[src/rtl/vga_sync_decoder.sv]
// Receive-side VGA timing monitor: rebuilds hcount/vcount from hsync/vsync/hblnk/vblnk,
// locks onto the stream, pulses err on any timing deviation and keeps a saturating error count.
module vga_sync_decoder #(
  parameter int unsigned H_TOTAL   = 1056,
  parameter int unsigned H_BLNK_ST = 800,
  parameter int unsigned H_SYNC_ST = 840,
  parameter int unsigned H_SYNC_SP = 968,
  parameter int unsigned V_TOTAL   = 628,
  parameter int unsigned V_BLNK_ST = 600,
  parameter int unsigned V_SYNC_ST = 601,
  parameter int unsigned V_SYNC_SP = 605
) (
  input  logic        clk,
  input  logic        rst,
  input  logic        hsync_i,
  input  logic        vsync_i,
  input  logic        hblnk_i,
  input  logic        vblnk_i,
  output logic [10:0] hcount_o,
  output logic [10:0] vcount_o,
  output logic        locked_o,
  output logic        frame_start_o,
  output logic        err_o,
  output logic [7:0]  err_cnt_o
);

  localparam logic [10:0] H_LAST   = 11'(H_TOTAL - 1);
  localparam logic [10:0] H_BLNK   = 11'(H_BLNK_ST);
  localparam logic [10:0] H_SYNC_A = 11'(H_SYNC_ST);
  localparam logic [10:0] H_SYNC_B = 11'(H_SYNC_SP);
  localparam logic [10:0] H_PRE    = 11'(H_SYNC_ST - 1);
  localparam logic [10:0] V_LAST   = 11'(V_TOTAL - 1);
  localparam logic [10:0] V_BLNK   = 11'(V_BLNK_ST);
  localparam logic [10:0] V_SYNC_A = 11'(V_SYNC_ST);
  localparam logic [10:0] V_SYNC_B = 11'(V_SYNC_SP);

  typedef enum logic [1:0] {SEARCH, H_TRACK, V_SEARCH, LOCKED} state_t;

  state_t      state_q;
  logic        hsync_q, vsync_q;
  logic [10:0] hcount_q, vcount_q;
  logic [1:0]  good_lines_q;
  logic        locked_q, frame_start_q, err_q;
  logic [7:0]  err_cnt_q;

  logic        h_rise, v_rise;
  logic [10:0] hcount_d, vcount_d;
  logic        h_mis, v_mis;

  function automatic logic in_win(input logic [10:0] x, input logic [10:0] lo,
                                  input logic [10:0] hi);
    return (x >= lo) && (x < hi);
  endfunction

  function automatic logic [7:0] sat_inc(input logic [7:0] c);
    return (c == 8'hFF) ? c : c + 8'd1;
  endfunction

  assign h_rise = hsync_i & ~hsync_q;
  assign v_rise = vsync_i & ~vsync_q;

  // Free-running successor of the counters; inputs are judged against its decode.
  always_comb begin
    hcount_d = (hcount_q == H_LAST) ? 11'd0 : hcount_q + 11'd1;
    vcount_d = (hcount_q != H_LAST) ? vcount_q :
               (vcount_q == V_LAST) ? 11'd0 : vcount_q + 11'd1;
    h_mis    = (hsync_i != in_win(hcount_d, H_SYNC_A, H_SYNC_B)) |
               (hblnk_i != (hcount_d >= H_BLNK));
    v_mis    = (vsync_i != in_win(vcount_d, V_SYNC_A, V_SYNC_B)) |
               (vblnk_i != (vcount_d >= V_BLNK));
  end

  // Lock FSM with counters and registered status outputs.
  always_ff @(posedge clk or posedge rst) begin
    if (rst) begin
      state_q       <= SEARCH;
      hsync_q       <= 1'b0;
      vsync_q       <= 1'b0;
      hcount_q      <= 11'd0;
      vcount_q      <= 11'd0;
      good_lines_q  <= 2'd0;
      locked_q      <= 1'b0;
      frame_start_q <= 1'b0;
      err_q         <= 1'b0;
      err_cnt_q     <= 8'd0;
    end else begin
      hsync_q       <= hsync_i;
      vsync_q       <= vsync_i;
      err_q         <= 1'b0;
      frame_start_q <= 1'b0;
      case (state_q)
        SEARCH: begin
          locked_q <= 1'b0;
          vcount_q <= 11'd0;
          if (h_rise) begin
            state_q      <= H_TRACK;
            hcount_q     <= H_SYNC_A;
            good_lines_q <= 2'd0;
          end
        end
        H_TRACK: begin
          if (h_rise) begin
            hcount_q <= H_SYNC_A;
            // A good line ends exactly one pixel before the sync pixel we reload.
            if (hcount_q == H_PRE) begin
              if (good_lines_q == 2'd1) begin
                good_lines_q <= 2'd2;
                state_q      <= V_SEARCH;
              end else begin
                good_lines_q <= good_lines_q + 2'd1;
              end
            end else begin
              good_lines_q <= 2'd0;
              err_q        <= 1'b1;
              err_cnt_q    <= sat_inc(err_cnt_q);
            end
          end else begin
            hcount_q <= hcount_d;
          end
        end
        V_SEARCH: begin
          if (h_mis) begin
            err_q     <= 1'b1;
            err_cnt_q <= sat_inc(err_cnt_q);
            state_q   <= SEARCH;
          end else begin
            hcount_q <= hcount_d;
            if (v_rise) begin
              vcount_q <= V_SYNC_A;
              locked_q <= 1'b1;
              state_q  <= LOCKED;
            end
          end
        end
        LOCKED: begin
          if (h_mis | v_mis) begin
            err_q     <= 1'b1;
            err_cnt_q <= sat_inc(err_cnt_q);
            locked_q  <= 1'b0;
            state_q   <= SEARCH;
          end else begin
            hcount_q      <= hcount_d;
            vcount_q      <= vcount_d;
            frame_start_q <= (hcount_d == 11'd0) && (vcount_d == 11'd0);
          end
        end
        default: begin
          state_q  <= SEARCH;
          locked_q <= 1'b0;
        end
      endcase
    end
  end

  assign hcount_o      = hcount_q;
  assign vcount_o      = vcount_q;
  assign locked_o      = locked_q;
  assign frame_start_o = frame_start_q;
  assign err_o         = err_q;
  assign err_cnt_o     = err_cnt_q;

endmodule

[config.mk]
export PLATFORM = asap7
export DESIGN_NAME = vga_sync_decoder
export DESIGN_NICKNAME = d
export VERILOG_FILES = /design/src/rtl/vga_sync_decoder.sv
export SDC_FILE = /design/constraint.sdc
export NUM_CORES = 1
export LEC_CHECK = 0
export BUFFER_PORTS_ARGS = -buffer_cell BUFx2_ASAP7_75t_R
export CORE_ASPECT_RATIO = 0.75
export CORE_MARGIN = 1.5
export CORE_UTILIZATION = 30
export CORNER = WC
export CTS_CLUSTER_SIZE = 30
export DETAILED_ROUTE_END_ITERATION = 8
export PLACE_DENSITY_LB_ADDON = 0.2
export SLEW_MARGIN = 20
export SYNTH_ARGS = -nofsm -noshare
export SYNTH_HDL_FRONTEND = slang
export SYNTH_SLANG_ARGS = --single-unit
[constraint.sdc]
# times in ps, capacitances in fF
create_clock -name clk -period 1670 [get_ports clk]
set_clock_uncertainty 5 [all_clocks]
set_input_delay 334 -clock clk [delete_from_list [all_inputs] [get_ports clk]]
set_output_delay 334 -clock clk [all_outputs]
set_load 2 [all_outputs]
# Yosys cells after proc, flatten, opt, wreduce, memory -nomap -nowiden
# Index checks and enable logic that the tools add are counted.
[word_totals] register_bits=39 output_inout_bits=33 word_cells=108
[op_classes] addsub=4 order_cmp=6 n_eq_ne=24 n_mux=42 bitwise_logic=7 reduce_logical=15
[ops] cell="$mux 11" n=10
[ops] cell="$ge 11x10->1 const B" n=4
[ops] cell="$pmux 11 s4" n=1
[ops] cell="$mux 8" n=5
[ops] cell="$pmux 11 s3" n=1
[ops] cell="$pmux 8 s3" n=1
[ops] cell="$add 11x1->11 const B" n=2
[ops] cell="$eq 11x10->1 const B" n=2
[ops] cell="$logic_not 11->1" n=2
[ops] cell="$lt 11x10->1 const B" n=2
[ops] cell="$mux 2" n=11
[ops] cell="$ne 2x2->1 const B" n=10
[ops] cell="$eq 11x11->1 const B" n=1
[ops] cell="$ne 11x11->1 const B" n=1
[ops] cell="$mux 1" n=9
[ops] cell="$add 8x1->8 const B" n=1
[ops] cell="$eq 8x8->1 const B" n=1
[ops] cell="$pmux 2 s4" n=1
[ops] cell="$reduce_and 4->1" n=2
[ops] cell="$pmux 1 s3" n=2
[ops] cell="$reduce_and 3->1" n=2
[ops] cell="$reduce_and 6->1" n=1
[ops] cell="$reduce_bool 3->1" n=2
[ops] cell="$reduce_and 5->1" n=1
[ops] cell="other kinds (12)" n=23

# Depth between registers and ports, before layout
# Gate-level depths: netlist (run 1).
[logic_depth] depth_word=10 ltp_mapped=14 depth_no_buf=9

# Worst setup path after synthesis (run 1)
# Ideal clock, no wire load.
[synth_path] kind="reg2reg" from="register hcount_q[3] (netlist: hcount_o[3])" to="register vcount_q[7] (netlist: vcount_o[7])" setup_time_ps=40.0 t_arrival_ps=761.3 slack_ps=863.7 path_stages_with_launch=12 path_buffers=2 synth_period_minus_slack_ps=806.3 cell_sequence="DFFASRHQNx1 > OR5x1 > OR4x1 > BUFx3 > OA21x2 > OR5x1 > OR5x1 > OA21x2 > OR5x1 > BUFx6f > OR4x1 > OAI21x1"
[synth_via] elab_chain_len=9 elab_cells_between_ends=25 classes_between="1 x add/sub; 6 x order compare; 8 x eq/ne; 4 x mux; 3 x bitwise; 3 x reduce/logical"
[synth_lines] item="from (decl)" line_no="41" rtl="logic [10:0] hcount_q, vcount_q;"
[synth_lines] item="from (signal assigned)" line_no="118" rtl="hcount_q <= hcount_d;"
[synth_lines] item="from (signal assigned)" line_no="127" rtl="hcount_q <= hcount_d;"
[synth_lines] item="from (signal assigned)" line_no="142" rtl="hcount_q <= hcount_d;"
[synth_lines] item="$add 11x1->11 (tied with other cells)" line_no="64" rtl="hcount_d = (hcount_q == H_LAST) ? 11'd0 : hcount_q + 11'd1;"
[synth_lines] item="$mux 11, on equally long branches" line_no="64, 65"
[synth_lines] item="$ge 11x10->1 / $lt 11x10->1 (equally long branches)" line_no="52" rtl="return (x >= lo) && (x < hi);"
[synth_lines] item="$logic_and 1x1->1" line_no="52"
[synth_lines] item="$ne 1x1->1, on equally long branches" line_no="67, 69"
[synth_lines] item="$or 1x1->1, on equally long branches" line_no="67, 69"
[synth_lines] item="$or 1x1->1" line_no="136" rtl="if (h_mis | v_mis) begin"
[synth_lines] item="$ne 2x2->1 (no line)"
[synth_lines] item="$reduce_and 4->1 (no line)"
[synth_lines] item="to (signal assigned)" line_no="143" rtl="vcount_q <= vcount_d;"
[synth_lines] item="to (decl)" line_no="41"
# Parallel ways exist; a longest one is shown, timed or not. The select of a mux whose other input is x is not followed.
# A chain may end at the register's enable or synchronous reset.

# Worst setup path in the final report (run 1)
[layout_path] from="register hcount_q[3] (netlist: hcount_o[3])" to="register err_cnt_q[0] (netlist: err_cnt_o[0])"
[layout_via] elab_chain_len=9 elab_cells_between_ends=25 classes_between="1 x add/sub; 6 x order compare; 10 x eq/ne; 2 x mux; 3 x bitwise; 3 x reduce/logical"
[layout_lines] item="$add 11x1->11 (tied with other cells)" line_no="64"
[layout_lines] item="$mux 11, on equally long branches" line_no="64, 65"
[layout_lines] item="$ge 11x10->1 / $lt 11x10->1 (equally long branches)" line_no="52"
[layout_lines] item="$logic_and 1x1->1" line_no="52"
[layout_lines] item="$ne 1x1->1, on equally long branches" line_no="67, 69"
[layout_lines] item="$or 1x1->1, on equally long branches" line_no="67, 69"
[layout_lines] item="$or 1x1->1" line_no="136"
[layout_lines] item="$ne 2x2->1 (no line)"
[layout_lines] item="$reduce_and 5->1 (no line) (*)"
[layout_lines] item="to (signal assigned)" line_no="115" rtl="err_cnt_q <= sat_inc(err_cnt_q);"
[layout_lines] item="to (signal assigned)" line_no="124" rtl="err_cnt_q <= sat_inc(err_cnt_q);"
[layout_lines] item="to (signal assigned)" line_no="138" rtl="err_cnt_q <= sat_inc(err_cnt_q);"
[layout_lines] item="to (decl)" line_no="44" rtl="logic [7:0] err_cnt_q;"
# Every way passes the cells marked *; elsewhere a longest branch is shown, timed or not.

==> run_results.csv, run 1 <==
group,metric,value,unit
outcome,status,"complete, no violations",
power,p_leak,533,nW
clocking,clkLatencyLatePin,84,ps
floorplanning,dieHeight,14.0,µm
floorplanning,core,157,µm²
detailed_routing,wl,1230,µm
timing,fin_crit,996,ps
power,power_frac_comb,57.6,%
job,maxCapViolCount,0,
synthesis,async_reset_ff_share,100,%
setup_path,arrival,1051,ps
placed_design,port_buffers,38,
global_routing,grt_pass1_wl,1860,µm
floorplanning,die_x,17.6,µm
synthesis,avgSynthCellArea,0.126,µm²
timing,relSlewSlack,32.9,%
setup_path,slowest_delay,151,ps
clocking,cts_tree,"built",
setup_path,rrSetupSlack,674,ps
floorplanning,dieArea,246,µm²
timing,finalSetupTns,0,ps
clocking,h-tree-depth,2,
timing,maxSlewViolCount,0,
timing,tightest_slew,215,ps
timing,setup_ws,674,ps
detailed_routing,route.vias.total,3969,
placed_design,place.gp.congestion,0.614,
detailed_routing,ant_nets,0,
floorplanning,initial_core_util,30.6,%
clocking,cts.sinks,39,
timing,period_share,59.7,%
synthesis,synth_cell_types,37,
synthesis,ys_seq_elements,39,
finish,syn_to_final_growth,11.3,%
global_routing,grt_pass1_vias,3382,
finish,final_util,34.0,%
clocking,cts_resized,0,
clocking,hold_buffers,0,
detailed_routing,drt_iter0_drc,94,
timing,setup_viol,0,
worst_hold_path,hp-class,"register to register",
setup_path,end_kind,"register",
detailed_routing,wire_per_inst,2.38,µm
setup_path,startpoint_type,"register",
power,seqPwrFrac,29.9,%
clocking,cts-buffers-inserted,5,
worst_hold_path,holdCritStartpoint,"err_cnt_o[5]",
synthesis,synthFlopType,"DFFASRHQNx1",
power,pwr-share-clk,12.5,%
finish,nets,441,
timing,rsz0062_at_grt,"no",
clocking,post-cts-setup-buffers,0,
setup_path,r2r-end,"err_cnt_o[0]",
detailed_routing,firstDrtPassIters,5,
detailed_routing,route.detailed.drc,0,
setup_path,critPathMostFrequentCell,"OR5x1",
worst_hold_path,hold_depth,1,
setup_path,worstPathCellList,"OR5x1 -> OR4x1 -> OA21x2 -> OR5x1 -> OR5x1 -> OA21x2 -> OR5x1 -> AND2x2 -> XNOR2x2",
clocking,clk_root_buffer_cell,"BUFx4",
setup_path,cp_slowest_cell,"OR4x1",
setup_path,crit_type,"register to register",
global_routing,grt_start_max_net_pins,24,
clocking,path_clk_slew,41,ps
synthesis,ys_seq_area_share,30.7,%
synthesis,synthCells,381,
power,net-switching-power,0.0555,mW
timing,fmax,1000,MHz
power,ir_worst_vdd,0.507,mV
power,power.density,2240,nW/µm²
global_routing,grt_usage,5.91,%
placed_design,pre_cts_ws,687,ps
finish,drive_gt1_share,27.1,%
finish,num_antenna_cells,0,
global_routing,grt-ovfl-total,0,
placed_design,hpwl,926,µm
synthesis,syn-cell-area,48.1,µm²
setup_path,rr_worst_depth,9,
setup_path,r2r_start,"hcount_o[3]",
power,p_int,0.0640,mW
floorplanning,rows,40,
timing,hold_viol_final,0,
power,p_sw_share,46.2,%
setup_path,crit_required,1724,ps
detailed_routing,routed_via_density,7.69,
synthesis,yosys_warnings,1,
setup_path,path_max_fanout,18,
clocking,cts_buffer_depth,2,
worst_hold_path,hold_end,"err_cnt_o[5]",
floorplanning,ios,39,
-- final cells by class --
class	instances	area, µm²
fillers	803	104
multi-input cells	265	29.0
flip-flops and latches	39	14.8
repair buffers	40	2.92
well taps	80	2.33
inverters	45	1.98
tie cells	39	1.71
clock buffers	6	0.714
clock inverters	2	0.175
-- power by group through the flow --
stage | Combinational (mW) | Sequential, mW | Clock (mW)
floorplan | 0.0616 | 0.0321 | 0
global placement | 0.0692 | 0.0363 | 0
detailed placement | 0.0690 | 0.0364 | 0
CTS | 0.0693 | 0.0358 | 0.0155
global route | 0.0728 | 0.0365 | 0.0162
finish | 0.0691 | 0.0358 | 0.0150
-- critical path: cells and delay by family, from the launching register on --
family | cells | cell delay [ps]
AND/OR/NAND/NOR | 6 | 667
flip-flops | 1 | 133
XOR/XNOR | 1 | 44
AO/OA/AOI/OAI | 2 | 113
-- sequential cells by signal, summed over array words and instances, names as in the netlist --
| signal | count |
|---|---|
| locked_o | 1 |
| state_q | 2 |
| good_lines_q | 2 |
| vcount_o | 11 |
| vsync_q | 1 |
| hcount_o | 11 |
| err_o | 1 |
| err_cnt_o | 8 |
| frame_start_o | 1 |
| hsync_q | 1 |
-- per-stage QoR --
| step | instance area (µm²) | cells | total power [mW] | hold slack (ps) |
|---|---|---|---|---|
| 3_3_place_gp | 52.7 | 508 | 0.106 | 80.3 |
| 4_1_cts | 53.6 | 516 | 0.121 | 80.9 |
| 3_5_place_dp | 52.7 | 508 | 0.105 | 81.0 |
| 5_1_grt | 53.6 | 516 | 0.125 | 83.7 |
| 6_report | 53.6 | 516 | 0.120 | 80.1 |
| 2_1_floorplan | 49.8 | 419 | 0.0937 | 78.1 |
-- kinds of logic after synthesis --
logic type / Yosys count / synth area share [%]
simple gates: 156 / 30.9
buf+inv: 76 / 9.02
flops: 39 / 30.7
other cells: 1 / 0.0909
xor+xnor: 13 / 4.42
compound gates: 96 / 24.9
-- per-layer routing --
metal / wire (µm) / share of wire [%] / GRT usage (%) / vias to the layer above
M7: 0 / 0 / 0 / -
M4: 108 / 8.8 / 2.09 / 29
M5: 24 / 2.0 / 1.14 / 0
M2: 570 / 46 / 15.9 / 2284
M6: 0 / 0 / 0 / 0
M3: 522 / 43 / 9.91 / 219
M1: - / - / - / 1437
-- how the worst max path moves through the flow --
stage	from	endpoint	slack, ps	cells past startpoint
floorplan	hcount_o[3]	vcount_o[7]	864	11
global placement	hcount_o[3]	err_cnt_o[0]	703	9
detailed placement	hcount_o[3]	err_cnt_o[0]	687	9
CTS	hcount_o[3]	err_cnt_o[0]	682	9
global route	hcount_o[3]	err_cnt_o[0]	651	9
finish	hcount_o[3]	err_cnt_o[0]	674	9
-- cell usage after synthesis, types with 5 or more instances --
library cell / n / area (µm²)
DFFASRHQNx1: 39 / 14.8
BUFx2: 27 / 1.97
NAND2x1: 22 / 1.92
OA21x2: 13 / 1.33
AND3x1: 30 / 2.62
AO31x2: 5 / 1.17
OAI21x1: 10 / 1.17
OR3x1: 26 / 2.27
INVx1: 45 / 1.97
NOR3x1: 5 / 0.802
AO21x1: 19 / 1.66
AND5x1: 8 / 0.933
AND2x2: 11 / 0.962
AND4x1: 9 / 0.919
AOI22x1: 5 / 0.729
OR2x2: 12 / 1.05
OA211x2: 12 / 1.40
XNOR2x2: 9 / 1.44
AOI21x1: 11 / 1.28
NOR2x1: 12 / 1.05
OR4x1: 11 / 1.12
AO32x1: 5 / 0.583
OR5x1: 9 / 1.05
-- layout by cell type (no fill, tap or decap), types with 5 or more instances in the layout --
cell type,instances
INVx1,44
BUFx2,40
DFFASRHQNx1,39
TIEHIx1,39
AND3x1,30
OR3x1,26
NAND2x1,22
AO21x1,19
OA21x2,13
NOR2x1,12
OR2x2,12
OA211x2,12
OR4x1,11
AOI21x1,11
AND2x2,11
OAI21x1,10
OR5x1,9
AND4x1,9
XNOR2x2,9
AND5x1,8
AO31x2,5
NOR3x1,5
AOI22x1,5
AO32x1,5
BUFx4,5
No activity file was read; power rests on OpenSTA's default activity.
==> run 2: changes to the inputs <==
clock period = 840 ps   (was 1670 ps; I/O delays follow)
==> run_results.csv, run 2 (synthesized netlist as in run 1, its figures left out) <==
group,metric,value,unit
global_routing,grt_pass1_vias,3545,
setup_path,cp_slowest_cell,"OR5x2",
worst_hold_path,hold_end,"err_cnt_o[3]",
clocking,path_clk_slew,40,ps
finish,layout_commonest_cell,"BUFx2",
timing,setup_viol,0,
power,power.density,4330,nW/µm²
timing,period_share,96.5,%
detailed_routing,route.detailed.drc,0,
global_routing,grt_pass1_wl,1940,µm
detailed_routing,wl,1250,µm
finish,syn_to_final_growth,15.4,%
timing,relSlewSlack,48.9,%
worst_hold_path,hp-class,"register to register",
finish,nets,469,
power,p_leak,573,nW
placed_design,port_buffers,38,
power,finalPower,0.241,mW
detailed_routing,wire_per_inst,2.31,µm
setup_path,startpoint_type,"register",
floorplanning,dieArea,246,µm²
detailed_routing,firstDrtPassIters,4,
clocking,cts.sinks,39,
finish,num_antenna_cells,0,
timing,rsz0062_at_grt,"no",
timing,tightest_slew,163,ps
outcome,status,"complete, no violations",
setup_path,crit_required,893,ps
setup_path,worstPathCellList,"BUFx3 -> AND2x2 -> AND3x1 -> AND5x1 -> AND5x1 -> OR5x1 -> NOR3x1 -> OR5x2 -> AND2x2 -> XNOR2x2",
clocking,cts_buffer_depth,2,
setup_path,arrival,863,ps
detailed_routing,drt_iter0_drc,118,
setup_path,crit_type,"register to register",
setup_path,slowest_delay,128,ps
worst_hold_path,holdCritStartpoint,"err_cnt_o[3]",
detailed_routing,route.vias.total,4048,
clocking,hold_buffers,0,
floorplanning,initial_core_util,30.6,%
timing,maxSlewViolCount,0,
setup_path,rr_worst_depth,10,
clocking,clkLatencyLatePin,84,ps
clocking,h-tree-depth,2,
floorplanning,die_x,17.6,µm
power,ir_worst_vdd,0.964,mV
worst_hold_path,hold_depth,1,
setup_path,rrSetupSlack,29,ps
setup_path,r2r_start,"hcount_o[8]",
timing,fmax,1230,MHz
timing,finalSetupTns,0,ps
placed_design,place.gp.congestion,0.603,
clocking,cts_tree,"built",
job,maxCapViolCount,0,
global_routing,grt-ovfl-total,0,
setup_path,end_kind,"register",
finish,drive_gt1_share,32.1,%
clocking,cts-buffers-inserted,5,
detailed_routing,ant_nets,0,
timing,fin_crit,811,ps
placed_design,hpwl,1000,µm
clocking,post-cts-setup-buffers,0,
detailed_routing,routed_via_density,7.44,
setup_path,path_max_fanout,14,
floorplanning,rows,40,
global_routing,grt_usage,6.16,%
setup_path,r2r-end,"err_cnt_o[0]",
global_routing,grt_start_max_net_pins,24,
clocking,clk_root_buffer_cell,"BUFx4",
clocking,cts_resized,0,
finish,layout_common_cells,"BUFx2 (67), INVx1 (44), DFFASRHQNx1 (39), TIEHIx1 (39), AND3x1 (29)",
floorplanning,core,157,µm²
floorplanning,ios,39,
floorplanning,dieHeight,14.0,µm
timing,hold_viol_final,0,
==> run 2: critical path: cells and delay by family, from the launching register on <==
kind                      cells  cell delay (ps)
and+or+nand+nor               8              566
DFF                           1              116
buffers and inverters         1               49
xor gates and xnor gates      1               44
==> run 2: layout make-up <==
| class | count | area [µm²] |
|---|---|---|
| fillers | 818 | 102 |
| multi-input cells | 265 | 29.0 |
| flip-flops and latches | 39 | 14.8 |
| repair buffers | 68 | 4.97 |
| well taps | 80 | 2.33 |
| inverters | 45 | 1.98 |
| tie cells | 39 | 1.71 |
| clock buffers | 5 | 0.510 |
| clock inverters | 3 | 0.233 |
==> run 2: stage by stage <==
stage                     instance area [µm²]  instances  utilization (%)  hold slack (ps)  setup slack [ps]
after floorplan                          49.8        419                -             78.1              33.7
after global placement                   54.7        536             34.8             80.2              19.1
after detailed placement                 54.7        536             34.8             81.2              6.20
after CTS                                55.5        544             35.2             81.0              3.79
after global routing                     55.5        544             35.3             82.4              12.3
final                                    55.5        544             35.3             80.5              29.3
==> run 2: per-layer routing <==
metal | global-route usage (%) | up-vias | wire (µm) | part of all wire [%]
M7 | 0 | - | 0 | 0
M1 | - | 1492 | - | -
M5 | 0.943 | 0 | 20 | 1.6
M6 | 0 | 0 | 0 | 0
M3 | 10.6 | 237 | 538 | 43
M2 | 16.9 | 2289 | 573 | 46
M4 | 1.77 | 30 | 121 | 9.6
==> run 2: how the worst max path moves through the flow <==
stage               cells past startpoint        start      endpoint
floorplan                              11  hcount_o[3]   vcount_o[7]
global placement                       10  hcount_o[8]  err_cnt_o[0]
detailed placement                     10  hcount_o[7]  err_cnt_o[0]
CTS                                    10  hcount_o[7]  err_cnt_o[0]
global route                           10  hcount_o[8]  err_cnt_o[0]
finish                                 10  hcount_o[8]  err_cnt_o[0]
==> run 2: power by group <==
| part | leakage, nW | internal (mW) | switching [mW] |
|---|---|---|---|
| sequential | 88.8 | 0.0536 | 0.00918 |
| clock | 11.8 | 0.00971 | 0.0161 |
| combinational | 472 | 0.0652 | 0.0863 |
| total | 573 | 0.129 | 0.112 |
